## src/rtl/match_scorer_if.sv

```systemverilog
// Signal bundle between the round win/lose stage and the match scorer.
// Start, Win and Lose are sampled levels. The scorer's outputs are status levels, except RoundRst, which is a 1-cycle pulse.
interface match_scorer_if #(
    parameter int CNT_W = 3
);
    logic             Start;
    logic             Win;
    logic             Lose;
    logic             RoundRst;
    logic [CNT_W-1:0] WinCount;
    logic [CNT_W-1:0] LoseCount;
    logic             ShowResult;
    logic             MatchOver;
    logic             MatchWon;

    modport master (
        output Start, Win, Lose,
        input  RoundRst, WinCount, LoseCount, ShowResult, MatchOver, MatchWon
    );

    modport slave (
        input  Start, Win, Lose,
        output RoundRst, WinCount, LoseCount, ShowResult, MatchOver, MatchWon
    );
endinterface

```

## src/rtl/match_scorer.sv

```systemverilog
// First-to-WIN_TARGET match scorer. It holds each round result for HOLD_CYCLES cycles.
// It then waits for Win/Lose to drop, and pulses RoundRst to restart the round counters.
module match_scorer #(
    parameter int WIN_TARGET  = 3,
    parameter int CNT_W       = 3,
    parameter int HOLD_CYCLES = 25_000_000
) (
    input  logic       Clock,
    input  logic       Reset,
    match_scorer_if.slave bus,
    output logic [2:0] State
);
    localparam logic [2:0] IDLE     = 3'd0;
    localparam logic [2:0] START    = 3'd1;
    localparam logic [2:0] PLAY     = 3'd2;
    localparam logic [2:0] SHOW     = 3'd3;
    localparam logic [2:0] WAIT_REL = 3'd4;
    localparam logic [2:0] OVER     = 3'd5;

    localparam int               TW        = (HOLD_CYCLES > 1) ? $clog2(HOLD_CYCLES) : 1;
    localparam logic [CNT_W-1:0] TARGET    = CNT_W'(WIN_TARGET);
    localparam logic [TW-1:0]    HOLD_LOAD = TW'(HOLD_CYCLES - 1);

    logic [2:0]       state;
    logic [CNT_W-1:0] win_cnt;
    logic [CNT_W-1:0] lose_cnt;
    logic [TW-1:0]    timer;
    logic             round_rst;
    logic             win_r;
    logic             lose_r;
    logic             any_prev;
    logic             round_evt;
    logic             target_hit;

    // The edge detector samples in every state, so a level that is still high when PLAY is re-entered is not counted twice.
    assign round_evt  = (win_r | lose_r) & ~any_prev;
    assign target_hit = (win_cnt == TARGET) || (lose_cnt == TARGET);

    always_ff @(posedge Clock or negedge Reset) begin
        if (!Reset) begin
            win_r    <= 1'b0;
            lose_r   <= 1'b0;
            any_prev <= 1'b0;
        end else begin
            win_r    <= bus.Win;
            lose_r   <= bus.Lose;
            any_prev <= win_r | lose_r;
        end
    end

    always_ff @(posedge Clock or negedge Reset) begin
        if (!Reset) begin
            state     <= IDLE;
            win_cnt   <= '0;
            lose_cnt  <= '0;
            timer     <= '0;
            round_rst <= 1'b0;
        end else begin
            round_rst <= 1'b0;
            case (state)
                IDLE, OVER: begin
                    if (bus.Start) begin
                        state     <= START;
                        win_cnt   <= '0;
                        lose_cnt  <= '0;
                        round_rst <= 1'b1;
                    end
                end
                START: state <= PLAY;
                PLAY: begin
                    if (round_evt) begin
                        // A simultaneous Win and Lose counts as a loss.
                        if (win_r && !lose_r) win_cnt  <= win_cnt + 1'b1;
                        else                  lose_cnt <= lose_cnt + 1'b1;
                        timer <= HOLD_LOAD;
                        state <= SHOW;
                    end
                end
                SHOW: begin
                    if (timer == '0) state <= WAIT_REL;
                    else             timer <= timer - 1'b1;
                end
                WAIT_REL: begin
                    if (!bus.Win && !bus.Lose) begin
                        if (target_hit) begin
                            state <= OVER;
                        end else begin
                            state     <= PLAY;
                            round_rst <= 1'b1;
                        end
                    end
                end
                default: state <= IDLE;
            endcase
        end
    end

    assign bus.RoundRst   = round_rst;
    assign bus.WinCount   = win_cnt;
    assign bus.LoseCount  = lose_cnt;
    assign bus.ShowResult = (state == SHOW) || (state == WAIT_REL);
    assign bus.MatchOver  = (state == OVER);
    assign bus.MatchWon   = (state == OVER) && (win_cnt == TARGET);
    assign State          = state;
endmodule

```

## src/flat_wrapper.sv

```systemverilog
// flat-port wrapper written by rule: the top's interface ports become plain ports
module match_scorer_flat 
#(
    parameter int WIN_TARGET  = 3,
    parameter int CNT_W       = 3,
    parameter int HOLD_CYCLES = 25_000_000
)
  (Clock, Reset, State, bus_Start, bus_Win, bus_Lose, bus_RoundRst, bus_WinCount, bus_LoseCount, bus_ShowResult, bus_MatchOver, bus_MatchWon);
  match_scorer_if #(.CNT_W(CNT_W)) bus_i ();
  input  logic Clock;
  input  logic Reset;
  output logic [2:0] State;
  input wire logic [$bits(bus_i.Start)-1:0] bus_Start;
  input wire logic [$bits(bus_i.Win)-1:0] bus_Win;
  input wire logic [$bits(bus_i.Lose)-1:0] bus_Lose;
  output wire logic [$bits(bus_i.RoundRst)-1:0] bus_RoundRst;
  output wire logic [$bits(bus_i.WinCount)-1:0] bus_WinCount;
  output wire logic [$bits(bus_i.LoseCount)-1:0] bus_LoseCount;
  output wire logic [$bits(bus_i.ShowResult)-1:0] bus_ShowResult;
  output wire logic [$bits(bus_i.MatchOver)-1:0] bus_MatchOver;
  output wire logic [$bits(bus_i.MatchWon)-1:0] bus_MatchWon;
  assign bus_i.Start = bus_Start;
  assign bus_i.Win = bus_Win;
  assign bus_i.Lose = bus_Lose;
  assign bus_RoundRst = bus_i.RoundRst;
  assign bus_WinCount = bus_i.WinCount;
  assign bus_LoseCount = bus_i.LoseCount;
  assign bus_ShowResult = bus_i.ShowResult;
  assign bus_MatchOver = bus_i.MatchOver;
  assign bus_MatchWon = bus_i.MatchWon;
  match_scorer #(.WIN_TARGET(WIN_TARGET), .CNT_W(CNT_W), .HOLD_CYCLES(HOLD_CYCLES)) u_core (.Clock(Clock), .Reset(Reset), .bus(bus_i), .State(State));
endmodule
```

## config.mk

```make
export PLATFORM = asap7
export DESIGN_NAME = match_scorer_flat
export DESIGN_NICKNAME = d
export VERILOG_FILES = /design/src/rtl/match_scorer_if.sv /design/src/rtl/match_scorer.sv /design/src/flat_wrapper.sv
export SDC_FILE = /design/constraint.sdc
export NUM_CORES = 1
export LEC_CHECK = 0
export BUFFER_PORTS_ARGS = -buffer_cell BUFx2_ASAP7_75t_R
export CAP_MARGIN = 20
export CORE_ASPECT_RATIO = 0.75
export CORE_UTILIZATION = 50
export CORNER = TC
export CTS_CLUSTER_SIZE = 40
export DETAILED_ROUTE_END_ITERATION = 8
export MAX_ROUTING_LAYER = M5
export PLACE_DENSITY = 0.76
export SLEW_MARGIN = 20
export SYNTH_ARGS = -nofsm -noshare
export SYNTH_HDL_FRONTEND = slang
export SYNTH_SLANG_ARGS = --single-unit
```

## constraint.sdc

```tcl
# times in ps, capacitances in fF
create_clock -name Clock -period 330 [get_ports Clock]
set_input_delay 16.5 -clock Clock [delete_from_list [all_inputs] [get_ports Clock]]
set_output_delay 16.5 -clock Clock [all_outputs]
set_load 5 [all_outputs]
```

; ---- Word level (Yosys, flattened, before mapping)
; Cells that the tools add are included.
; W data, S select, Z words.
[totals]
latch_bits = 0
in_bits = 5
memories = 0
word_cells = 65
romBits = 0
ff_bits = 38
ramBits = 0
[op_classes]
add_sub_neg = 3
n_bitwise = 3
shifts = 0
reduce_logical = 17
mux = 20
n_eq_ne = 14
n_lt_le_gt_ge = 0
multipliers = 0
n_div = 0
[op_table]
columns = operator, count
row1 = $mux W25, 2
row2 = $pmux W25 S2, 1
row3 = $mux W3, 10
row4 = $logic_not A25 Y1, 1
row5 = $sub A25 B1 Y25 const B, 1
row6 = $pmux W3 S5, 1
row7 = $eq A3 B2 Y1 const B, 4
row8 = $pmux W3 S2, 2
row9 = $reduce_and A4 Y1, 3
row10 = $ne A2 B1 Y1 const B, 4
row11 = $add A3 B1 Y3 const B, 2
row12 = $eq A3 B3 Y1 const B, 2
row13 = $ne A2 B2 Y1 const B, 3
row14 = $reduce_bool A2 Y1, 2
row15 = $eq A3 B1 Y1 const B, 1
row16 = $logic_and A1 B1 Y1, 3
row17 = $logic_not A1 Y1, 3
row18 = $logic_not A3 Y1, 1
row19 = $mux W1, 3
row20 = $reduce_and A3 Y1, 1
row21 = $logic_or A1 B1 Y1, 2
row22 = $pmux W1 S2, 1
row23 = $reduce_or A2 Y1, 1
row24 = $and A1 B1 Y1, 1
row25 = 2 further kinds, 2

; ---- Longest topological paths before layout
; Gate-level depths: netlist of run 1.
[depth]
ltp_word = 5
mapped_depth = 8
mapped_depth_nobuf = 5

; ---- Least setup slack after synthesis of run 1
; OpenSTA, ideal clock, no wires.
[synth_path]
path_type = register to register
startpoint = register u_core.state[0], in the netlist u_core.State[0]
endpoint = register u_core.lose_cnt[1], in the netlist u_core.bus.LoseCount[1]
n_path_buf = 2
setup_time_ps = 28.1
required_ps = 301.9
arrival_ps = 264.2
synth_period_minus_slack_ps = 292.2
path_stages_with_launch = 8
path_slack_ps = 37.8
cell_sequence = DFFASRHQNx1 -> BUFx2 -> INVx2 -> AND3x1 -> BUFx2 -> NOR2x1 -> OR3x1 -> AOI22x1
[synth_between]
elab_chain_len = 4
word_cells_on_any_way = 10
[synth_rtl]
columns = element, line
row1 = from (decl), match_scorer.sv:24  ; logic [2:0] state;
row2 = from (signal assigned), match_scorer.sv:53  ; state <= IDLE;
row3 = from (signal assigned), match_scorer.sv:63  ; state <= START;
row4 = from (signal assigned), match_scorer.sv:69  ; START: state <= PLAY;
row5 = $eq A3 B3 Y1 *, --
row6 = named net bus_MatchOver, flat_wrapper.sv:20  ; output wire logic [$bits(bus_i.MatchOver)-1:0] bus_MatchOver;
row7 = $reduce_or A2 Y1 *, match_scorer.sv:60  ; case (state)
row8 = $ne A2 B2 Y1 (no line) or $reduce_bool A2 Y1 (tied branches), --
row9 = $reduce_and A4 Y1 (no line), --
row10 = to (signal assigned), match_scorer.sv:74  ; else lose_cnt <= lose_cnt + 1'b1;
row11 = to (decl), match_scorer.sv:26  ; logic [CNT_W-1:0] lose_cnt;
; Mark *: on every way through the listed nets, which the timed path passes. The rest lies on a longest branch.
; A chain may end at the register's enable or synchronous reset.

; ---- Worst setup path after layout of run 1
[layout_path]
startpoint = register u_core.timer[2]
endpoint = register u_core.timer[17]
[layout_between]
elab_chain_len = 3
word_cells_on_any_way = 6
[layout_rtl]
columns = element, line
row1 = from (decl), match_scorer.sv:27  ; logic [TW-1:0] timer;
row2 = from (signal assigned), match_scorer.sv:81  ; else timer <= timer - 1'b1;
row3 = $sub A25 B1 Y25 or $logic_not A25 Y1 (tied branches), "match_scorer.sv:81, match_scorer.sv:80"
row4 = $mux W25 or $ne A2 B2 Y1 (tied branches), --
row5 = $pmux W25 S2 or $reduce_and A3 Y1 (tied branches), --
; Parallel ways exist; a longest one is shown, timed or not. The select of a mux whose other input is x is not followed.

==> impl_metrics.env, run 1 <==
export IMPL_chipHeight_um=9.63
export IMPL_synth_seq_cells=38
export IMPL_min_delay_path_class="in2async"
export IMPL_fin_nets=362
export IMPL_crit_path_top_delay_cell="DFFASRHQNx1"
export IMPL_area_of_the_die_um2=117
export IMPL_wl_m3_um=373
export IMPL_postSynth_asyncResetShare_pct=100
export IMPL_antenna_cells=0
export IMPL_grt_overflow_total=0
export IMPL_ys_flop_type="DFFASRHQNx1"
export IMPL_synthesis_area_per_instance_um2=0.134
export IMPL_floorplan_row_count=27
export IMPL_initialDrtViolationCount=111
export IMPL_core_region_area_um2=73.6
export IMPL_detail_route_vias_per_cell=7.45
export IMPL_wirelength_m2_um=329
export IMPL_grt_pass1_wl_um=1280
export IMPL_irDropWorstVdd_uv=5040
export IMPL_ys_top_cells_by_count="DFFASRHQNx1 (38), INVx1 (36), AND3x1 (22), AND4x1 (20), NAND2x1 (19)"
export IMPL_fin_cells=412
export IMPL_crit_path_end_kind="register"
export IMPL_timing_critical_path_arrival_ps=350
export IMPL_clk_root_buffer_cell="BUFx2"
export IMPL_final_min_clock_period_ps=316
export IMPL_synth_seq_area_share_pct=37.1
export IMPL_start_kind="register"
export IMPL_total_leakage_power_nw=31.9
export IMPL_compound_gate_fraction_of_synth_area_pct=18.7
export IMPL_report_final_setup_viol=0
export IMPL_initial_utilization_pct=52.7
export IMPL_first_pass_iters=3
export IMPL_cap_viol_max_count=0
export IMPL_wl_m4_um=92
export IMPL_syn_area_um2=38.8
export IMPL_largest_family_of_logic_cells_by_synthesized_area="simple AND/OR/NAND/NOR gates"
export IMPL_finalWorstSetupSlack_ps=13.6
export IMPL_detailroute_via_count=3069
export IMPL_power_per_cell_area_nw_per_um2=16000
export IMPL_required_ps=364
export IMPL_synth_simple_gate_area_share_pct=34.5
export IMPL_gp_congestion=0.630
export IMPL_ioPinCount=18
export IMPL_die_w_um=12.2
export IMPL_final_period_utilization_pct=95.9
export IMPL_yosys_area_top_type="DFFASRHQNx1"
export IMPL_outcome="complete, no violations"
export IMPL_yosys_warnings=1
export IMPL_ctsHtreeMaxLevel=2
export IMPL_globalRouteTotalUtil_pct=11.3
export IMPL_clockBufferDepth=2
export IMPL_clk_latency_ps=54
export IMPL_largest_cells_by_area_after_synthesis="DFFASRHQNx1 (37%), AND4x1 (5.3%), AND3x1 (5.0%)"
export IMPL_grt_max_degree=39
export IMPL_timing_max_slew_rel_slack_pct=48.9
export IMPL_via_count_of_the_first_global_routing_pass=2618
export IMPL_yosysUniqueCellTypes=41
export IMPL_crit_fanout=11
export IMPL_route_antenna_remaining_nets=0
export IMPL_synthAdderAreaFrac_pct=0
export IMPL_slowest_delay_ps=76
export IMPL_final_area_um2=44.1
export IMPL_post_detailed_routing_wire_length_um=815
export IMPL_clk_pin_slew_worst_paths_ps=36
export IMPL_post_synth_top_count_cell="DFFASRHQNx1"
export IMPL_placed_cell_area_um2=42.7
export IMPL_timing_final_max_slew_violations=0
export IMPL_setup_tns_ps=0
export IMPL_placement_io_buffers=17
export IMPL_fill_cells=389
export IMPL_hold_violations=0
export IMPL_post_detailed_route_drc_marker_count=0
export IMPL_place_hpwl_um=579
export IMPL_wirelength_per_cell_um=1.98
export IMPL_cts_sink_count=38
export IMPL_share_of_layout_cells_above_drive_strength_1_pct=26.5
export IMPL_grt_setup_unrepaired="false"
export IMPL_path_cells="AND4x1 -> NAND3x1 -> OR3x1 -> OA211x2 -> OAI21x1"
export IMPL_place_inst=394
export IMPL_synth_xor_xnor_area_share_pct=0.827
export IMPL_highest_layer="M5"
export IMPL_cts_buffers_inserted=5
export IMPL_worst_slew_pin_transition_ps=163
export IMPL_max_freq_mhz=3160
export IMPL_synthDominantCellAreaShare_pct=37.1
export IMPL_cts_tree="done"
export IMPL_crit_type="reg2reg"
export IMPL_pre_cts_slack_ps=21.6
export IMPL_netlist_instances=290
export IMPL_timing_clock_skew_ps=5.74
export IMPL_syn_to_final_growth_pct=13.6
## critical path, delay by kind of cell (launching register included)
| family | cells | cell delay (ps) |
|---|---|---|
| and+or+nand+nor | 3 | 150 |
| AOI/OAI and AO/OA | 2 | 69 |
| DFF | 1 | 76 |
## path summary, 6_finish.rpt
check,depth (start not counted),startpoint,end,slack [ps]
min in group Clock,4,bus_Win,u_core.win_r$_DFF_PN0_,12
worst max register to register,5,u_core.timer[2]$_DFFE_PN0P_,u_core.timer[17]$_DFFE_PN0P_,14
worst max-delay path,5,u_core.timer[2]$_DFFE_PN0P_,u_core.timer[17]$_DFFE_PN0P_,14
worst min register to register,1,u_core.timer[4]$_DFFE_PN0P_,u_core.timer[4]$_DFFE_PN0P_,59
max in group asynchronous,2,Reset,u_core.timer[23]$_DFFE_PN0P_,291
worst min-delay path,2,Reset,u_core.State[2]$_DFFE_PN0P_,2
## placed cells by master (no fill, tap or decap), types with 3 or more instances in the layout
cell         synthesis  layout
OA21x2               8       8
NAND2x1             19      19
INVx1               36      36
AND2x2              12      12
BUFx3                5      15
OR3x1               17      17
AO22x2               3       3
AO32x1               4       4
AOI22x1              4       4
NAND3x1              4       4
TIEHIx1              1      38
AND3x1              22      22
DFFASRHQNx1         38      38
AOI21x1             13      13
OA211x2              9       9
OAI21x1              6       6
OR4x1               13      13
AO21x1               6       6
AND4x1              20      20
NOR2x1              12      12
BUFx2               10      33
## metrics by stage
step                power [W]  hold slack, ps  util, %
finish               0.000704            2.35     59.9
detailed placement   0.000632            23.0     58.1
floorplan            0.000567           -4.66        -
global route         0.000728            6.21     59.9
CTS                  0.000701           0.519     59.8
global placement     0.000626            22.8     58.1
## state kept, by name, indices dropped and copies added, names as in the netlist
| register | count |
|---|---|
| u_core.bus.LoseCount | 3 |
| u_core.win_r | 1 |
| u_core.bus.WinCount | 3 |
| u_core.lose_r | 1 |
| u_core.State | 3 |
| u_core.bus.RoundRst | 1 |
| u_core.any_prev | 1 |
| u_core.timer | 25 |
## layout make-up
class | count | area (µm²) | share of cell area (%)
clock inverter | 1 | 0.0729 | 0.165
timing repair buffer | 41 | 3.21 | 7.28
multi-input combinational | 195 | 21.0 | 47.5
tie | 38 | 1.66 | 3.77
tap | 54 | 1.57 | 3.57
clock buffer | 7 | 0.510 | 1.16
inverter | 38 | 1.69 | 3.84
sequential | 38 | 14.4 | 32.7
## metal layers
layer,up-vias,GRT usage (%)
M1,1133,-
M3,241,15.7
M4,27,1.79
M5,0,2.43
M6,0,-
M7,-,-
M2,1668,22.4
## where the power goes
group          switching, W  internal (W)   total, W
Combinational      0.000245      0.000168   0.000413
Clock             0.0000452     0.0000226  0.0000678
Sequential        0.0000443      0.000179   0.000223
Total              0.000335      0.000370   0.000704
## timing repair
action                                  CTS  global route
hold buffers                              8             1
setup buffers                             1             0
endpoints found under the setup margin    1             0
endpoints found under the hold margin    41             1
resized for setup                         0             0
## cells by family (layout without fill, tap and decap cells)
kind of cell / Yosys count / in the layout
buf+inv: 56 / 87
xor+xnor: 2 / 2
compound gates: 60 / 60
flops: 38 / 38
other cells: 1 / 38
simple gates: 133 / 133
No activity file was read; power rests on OpenSTA's default activity.
==> inputs of run 2 (changes only) <==
--- a/config.mk
+++ b/config.mk
@@ -8,13 +8,14 @@
 export BUFFER_PORTS_ARGS = -buffer_cell BUFx2_ASAP7_75t_R
 export CAP_MARGIN = 20
 export CORE_ASPECT_RATIO = 0.75
-export CORE_UTILIZATION = 50
+export CORE_UTILIZATION = 40
 export CORNER = TC
 export CTS_CLUSTER_SIZE = 40
 export DETAILED_ROUTE_END_ITERATION = 8
 export MAX_ROUTING_LAYER = M5
-export PLACE_DENSITY = 0.76
+export PLACE_DENSITY = 0.64
 export SLEW_MARGIN = 20
 export SYNTH_ARGS = -nofsm -noshare
 export SYNTH_HDL_FRONTEND = slang
 export SYNTH_SLANG_ARGS = --single-unit
+export TNS_END_PERCENT = 20
==> impl_metrics.env, run 2 (synthesis results as in run 1) <==
export IMPL_outcome="finished, violations left"
export IMPL_violated_checks="negative hold slack"
export IMPL_share_of_layout_cells_above_drive_strength_1_pct=27.3
export IMPL_initialDrtViolationCount=80
export IMPL_timing_critical_path_arrival_ps=351
export IMPL_ctsHtreeMaxLevel=2
export IMPL_wirelength_per_cell_um=1.92
export IMPL_ff2ff_setup_slack_ps=22
export IMPL_gp_congestion=0.626
export IMPL_area_of_the_die_um2=141
export IMPL_required_ps=373
export IMPL_clockBufferDepth=2
export IMPL_timing_clock_skew_ps=4.41
export IMPL_start_kind="register"
export IMPL_clk_root_buffer_cell="BUFx4"
export IMPL_cts_tree="done"
export IMPL_via_count_of_the_first_global_routing_pass=2645
export IMPL_clock_group_share_of_total_power_pct=11.5
export IMPL_floorplan_row_count=31
export IMPL_registers_top_by_ff_count="u_core.timer"
export IMPL_post_detailed_route_drc_marker_count=0
export IMPL_share_seq_of_total_power_pct=30.6
export IMPL_core_region_area_um2=94.9
export IMPL_place_hpwl_um=598
export IMPL_detailroute_via_count=3068
export IMPL_fin_cells=424
export IMPL_path_cells="AND5x2 -> NAND3x1 -> OR3x1 -> NAND2x1 -> AO22x1"
export IMPL_grt_max_degree=39
export IMPL_timing_max_slew_rel_slack_pct=46.9
export IMPL_wl_m4_um=67
export IMPL_mostFrequentLayoutCells="DFFASRHQNx1 (38), TIEHIx1 (38), INVx1 (36), BUFx2 (26), AND3x1 (22)"
export IMPL_internal_power_w=0.000383
export IMPL_number_of_instances_resized_during_post_cts_repair=0
export IMPL_slowest_delay_ps=76
export IMPL_cts_sink_count=38
export IMPL_timing_rr_end="u_core.timer[7]$_DFFE_PN0P_"
export IMPL_switching_power_w=0.000341
export IMPL_die_w_um=13.4
export IMPL_timing_final_max_slew_violations=0
export IMPL_worst_slew_pin_transition_ps=170
export IMPL_irDropWorstVdd_uv=3970
export IMPL_first_pass_iters=4
export IMPL_min_delay_path_class="in2async"
export IMPL_worst_hold_slack_ps=-0.178
export IMPL_cts_buffers_inserted=5
export IMPL_placement_io_buffers=17
export IMPL_fin_nets=366
export IMPL_clk_latency_ps=57
export IMPL_final_min_clock_period_ps=308
export IMPL_grt_setup_unrepaired="false"
export IMPL_setup_tns_ps=0
export IMPL_clk_pin_slew_worst_paths_ps=26
export IMPL_fill_cells=498
export IMPL_post_detailed_routing_wire_length_um=816
export IMPL_power_per_cell_area_nw_per_um2=16200
export IMPL_crit_path_end_kind="register"
export IMPL_ioPinCount=18
export IMPL_max_freq_mhz=3250
export IMPL_worst_r2r_path_depth=5
export IMPL_swShare_pct=47.1
export IMPL_syn_to_final_growth_pct=15.6
export IMPL_initial_utilization_pct=40.9
export IMPL_chipHeight_um=10.5
export IMPL_cap_viol_max_count=0
export IMPL_total_leakage_power_nw=32.9
export IMPL_crit_type="reg2reg"
export IMPL_globalRouteTotalUtil_pct=9.36
export IMPL_route_antenna_remaining_nets=0
export IMPL_comb_power_share_pct=57.9
export IMPL_place_inst=404
export IMPL_path_buf_inv=0
export IMPL_detail_route_vias_per_cell=7.24
export IMPL_grt_overflow_total=0
export IMPL_rr_startpoint="u_core.timer[11]$_DFFE_PN0P_"
export IMPL_wl_m3_um=363
export IMPL_largest_reg_flops=25
export IMPL_wirelength_m2_um=369
export IMPL_cell_class_contributing_the_biggest_share_of_worst_path_delay="simple AND/OR/NAND/NOR gates"
export IMPL_crit_fanout=11
export IMPL_report_final_setup_viol=0
export IMPL_grt_pass1_wl_um=1300
export IMPL_final_period_utilization_pct=93.4
export IMPL_crit_path_top_delay_cell="DFFASRHQNx1"
export IMPL_antenna_cells=0
export IMPL_hold_violations=2
run 2: per-layer routing:
layer,track usage [%],part of all wire (%),vias up
M3,12.6,44,179
M4,1.56,8.2,19
M1,-,-,1141
M2,19.5,45,1729
M6,-,0,0
M5,1.63,2.0,0
M7,-,0,-
run 2: worst reg2reg max path: stages (launching register included):
cell         delay (ps)
DFFASRHQNx1          76
AND5x2               62
NAND3x1              22
OR3x1                59
NAND2x1              41
AO22x1               34
run 2: what timing repair did:
item	4_1_cts	5_1_grt
pin swaps	0	0
hold buffers	8	1
endpoints found under the hold margin	41	1
setup buffers	1	2
setup endpoints to repair	1	1
run 2: power groups by stage:
stage | Sequential (W) | Combinational [W] | Clock (W)
floorplan | 0.000220 | 0.000347 | 0
global placement | 0.000232 | 0.000398 | 0
detailed placement | 0.000233 | 0.000401 | 0
CTS | 0.000225 | 0.000410 | 0.0000839
global route | 0.000225 | 0.000437 | 0.0000881
finish | 0.000222 | 0.000419 | 0.0000832
run 2: cell type report:
| class | instances | area, µm² | share of cell area (%) |
|---|---|---|---|
| inverters | 38 | 1.69 | 3.77 |
| multi-input cells | 195 | 21.0 | 46.7 |
| repair buffers | 45 | 3.56 | 7.93 |
| flip-flops and latches | 38 | 14.4 | 32.1 |
| clock inverters | 3 | 0.248 | 0.553 |
| well taps | 62 | 1.81 | 4.03 |
| clock buffers | 5 | 0.510 | 1.14 |
| tie cells | 38 | 1.66 | 3.71 |
run 2: per-stage QoR:
| step | instance area (µm²) | worst slack, ps | hold slack, ps | total power, W | utilization (%) |
|---|---|---|---|---|---|
| 6_report | 44.8 | 21.9 | -0.178 | 0.000724 | 47.2 |
| 5_1_grt | 44.8 | 15.6 | 4.69 | 0.000750 | 47.2 |
| 4_1_cts | 44.6 | 0.205 | 0.547 | 0.000719 | 47.0 |
| 3_5_place_dp | 43.2 | 26.8 | 23.1 | 0.000634 | 45.5 |
| 3_3_place_gp | 43.2 | 32.1 | 23.1 | 0.000630 | 45.5 |
| 2_1_floorplan | 40.4 | 37.8 | -4.66 | 0.000567 | - |
run 2: how the worst max path moves through the flow:
stage | endpoint | depth (start not counted) | startpoint
final | u_core.timer[7]$_DFFE_PN0P_ | 5 | u_core.timer[11]$_DFFE_PN0P_
after global routing | u_core.timer[7]$_DFFE_PN0P_ | 5 | u_core.timer[11]$_DFFE_PN0P_
after CTS | bus_ShowResult | 5 | u_core.State[2]$_DFFE_PN0P_
after detailed placement | u_core.timer[7]$_DFFE_PN0P_ | 5 | u_core.timer[11]$_DFFE_PN0P_
after global placement | u_core.timer[17]$_DFFE_PN0P_ | 5 | u_core.timer[11]$_DFFE_PN0P_
after floorplan | u_core.bus.LoseCount[1]$_DFFE_PN0P_ | 7 | u_core.State[0]$_DFFE_PN0P_
==> inputs of run 3 (changes only) <==
--- a/config.mk
+++ b/config.mk
@@ -14,6 +14,7 @@
 export DETAILED_ROUTE_END_ITERATION = 8
 export MAX_ROUTING_LAYER = M5
 export PLACE_DENSITY = 0.64
+export REMOVE_ABC_BUFFERS = 1
 export SLEW_MARGIN = 20
 export SYNTH_ARGS = -nofsm -noshare
 export SYNTH_HDL_FRONTEND = slang
==> impl_metrics.env, run 3 (synthesis results as in run 1) <==
export IMPL_initial_utilization_pct=40.9
export IMPL_via_count_of_the_first_global_routing_pass=2644
export IMPL_final_min_clock_period_ps=316
export IMPL_grt_setup_unrepaired="false"
export IMPL_crit_fanout=11
export IMPL_worst_slew_pin_transition_ps=172
export IMPL_final_area_um2=44.5
export IMPL_crit_start="u_core.State[2]$_DFFE_PN0P_"
export IMPL_outcome="complete, no violations"
export IMPL_wirelength_per_cell_um=1.96
export IMPL_required_ps=314
export IMPL_placed_cell_area_um2=43.2
export IMPL_finalWorstSetupSlack_ps=14.1
export IMPL_clk_root_buffer_cell="BUFx4"
export IMPL_setup_tns_ps=0
export IMPL_worst_r2r_path_depth=5
export IMPL_core_region_area_um2=94.9
export IMPL_share_of_layout_cells_above_drive_strength_1_pct=26.3
export IMPL_registers_top_by_ff_count="u_core.timer"
export IMPL_crit_path_top_delay_cell="DFFASRHQNx1"
export IMPL_detail_route_vias_per_cell=7.34
export IMPL_cp_endpoint="bus_ShowResult"
export IMPL_fin_nets=363
export IMPL_post_cts_hold_buffer_count=8
export IMPL_cts_sink_count=38
export IMPL_ff2ff_setup_slack_ps=16
export IMPL_largest_reg_flops=25
export IMPL_gp_congestion=0.613
export IMPL_area_of_the_die_um2=141
export IMPL_max_freq_mhz=3170
export IMPL_cap_viol_max_count=0
export IMPL_clockBufferDepth=2
export IMPL_placement_io_buffers=17
export IMPL_rr_startpoint="u_core.timer[4]$_DFFE_PN0P_"
export IMPL_antenna_cells=0
export IMPL_clk_latency_ps=56
export IMPL_first_pass_iters=5
export IMPL_chipHeight_um=10.5
export IMPL_timing_final_max_slew_violations=0
export IMPL_postCtsSetupBuffers=0
export IMPL_post_detailed_route_drc_marker_count=0
export IMPL_post_detailed_routing_wire_length_um=822
export IMPL_place_hpwl_um=603
export IMPL_start_kind="register"
export IMPL_ctsHtreeMaxLevel=2
export IMPL_crit_path_end_kind="output port"
export IMPL_syn_to_final_growth_pct=14.8
export IMPL_fin_cells=419
export IMPL_grt_max_degree=39
export IMPL_wl_m4_um=65
export IMPL_wirelength_m2_um=358
export IMPL_hold_depth=3
export IMPL_clk_pin_slew_worst_paths_ps=22
export IMPL_final_period_utilization_pct=95.7
export IMPL_place_inst=405
export IMPL_detailroute_via_count=3077
export IMPL_cts_tree="done"
export IMPL_path_cells="INVx2 -> OR3x1 -> BUFx3 -> NAND2x1 -> BUFx2"
export IMPL_ioPinCount=18
export IMPL_initialDrtViolationCount=87
export IMPL_path_buf_inv=3
export IMPL_wl_m3_um=379
export IMPL_number_of_instances_resized_during_post_cts_repair=0
export IMPL_globalRouteTotalUtil_pct=9.54
export IMPL_timing_max_slew_rel_slack_pct=46.2
export IMPL_total_leakage_power_nw=32.6
export IMPL_route_antenna_remaining_nets=0
export IMPL_mostFrequentLayoutCells="DFFASRHQNx1 (38), TIEHIx1 (38), INVx1 (36), BUFx2 (25), AND3x1 (22)"
export IMPL_min_delay_path_class="in2reg"
export IMPL_cell_class_contributing_the_biggest_share_of_worst_path_delay="flip-flops"
export IMPL_cts_buffers_inserted=5
export IMPL_pre_cts_slack_ps=19.0
export IMPL_hold_violations=0
export IMPL_timing_critical_path_arrival_ps=299
export IMPL_grt_pass1_wl_um=1310
export IMPL_timing_clock_skew_ps=3.45
export IMPL_p_total_w=0.000716
export IMPL_slowest_delay_ps=97
export IMPL_die_w_um=13.4
export IMPL_irDropWorstVdd_uv=3100
export IMPL_power_per_cell_area_nw_per_um2=16100
export IMPL_report_final_setup_viol=0
export IMPL_grt_overflow_total=0
export IMPL_timing_rr_end="u_core.timer[7]$_DFFE_PN0P_"
export IMPL_floorplan_row_count=31
export IMPL_critical_path_depth=5
export IMPL_crit_type="reg2out"
[run 3: report_power, final]
group	switching, W	internal [W]	total (W)	leakage [nW]
logic	0.000239	0.000168	0.000407	25.0
registers	0.0000485	0.000180	0.000228	6.75
clock network	0.0000432	0.0000377	0.0000809	0.836
total	0.000331	0.000385	0.000716	32.6
[run 3: layout make-up]
cell class                 instances  area [µm²]
fill                             510        50.4
multi-input combinational        195        21.0
sequential                        38        14.4
timing repair buffer              42        3.31
tap                               62        1.81
inverter                          38        1.69
tie                               38        1.66
clock buffer                       6       0.685
[run 3: worst min path at each step]
stage	startpoint	to	slack (ps)
global route	bus_Start	u_core.bus.RoundRst$_DFF_PN0_	3
global placement	bus_Lose	u_core.lose_r$_DFF_PN0_	23
floorplan	Reset	u_core.State[0]$_DFFE_PN0P_	-5
CTS	bus_Start	u_core.bus.RoundRst$_DFF_PN0_	4
detailed placement	bus_Lose	u_core.lose_r$_DFF_PN0_	23
finish	bus_Start	u_core.bus.RoundRst$_DFF_PN0_	4
[run 3: per-stage QoR]
stage / util, % / hold WS, ps
after global routing: 46.9 / 3.01
after detailed placement: 45.6 / 23.0
after floorplan: - / -4.66
after global placement: 45.6 / 22.8
after CTS: 46.9 / 4.06
final: 46.9 / 4.16
[run 3: metal layers]
metal | part of all wire, % | GRT usage, % | vias to the layer above
M1 | - | - | 1133
M2 | 44 | 18.8 | 1746
M3 | 46 | 13.7 | 177
M4 | 7.9 | 1.68 | 21
M5 | 2.3 | 1.57 | 0
M6 | 0 | - | 0
M7 | 0 | - | -
[run 3: worst min-delay path: stages]
cell and delay [ps]:
BUFx2 15, BUFx2 20, AO21x1 24
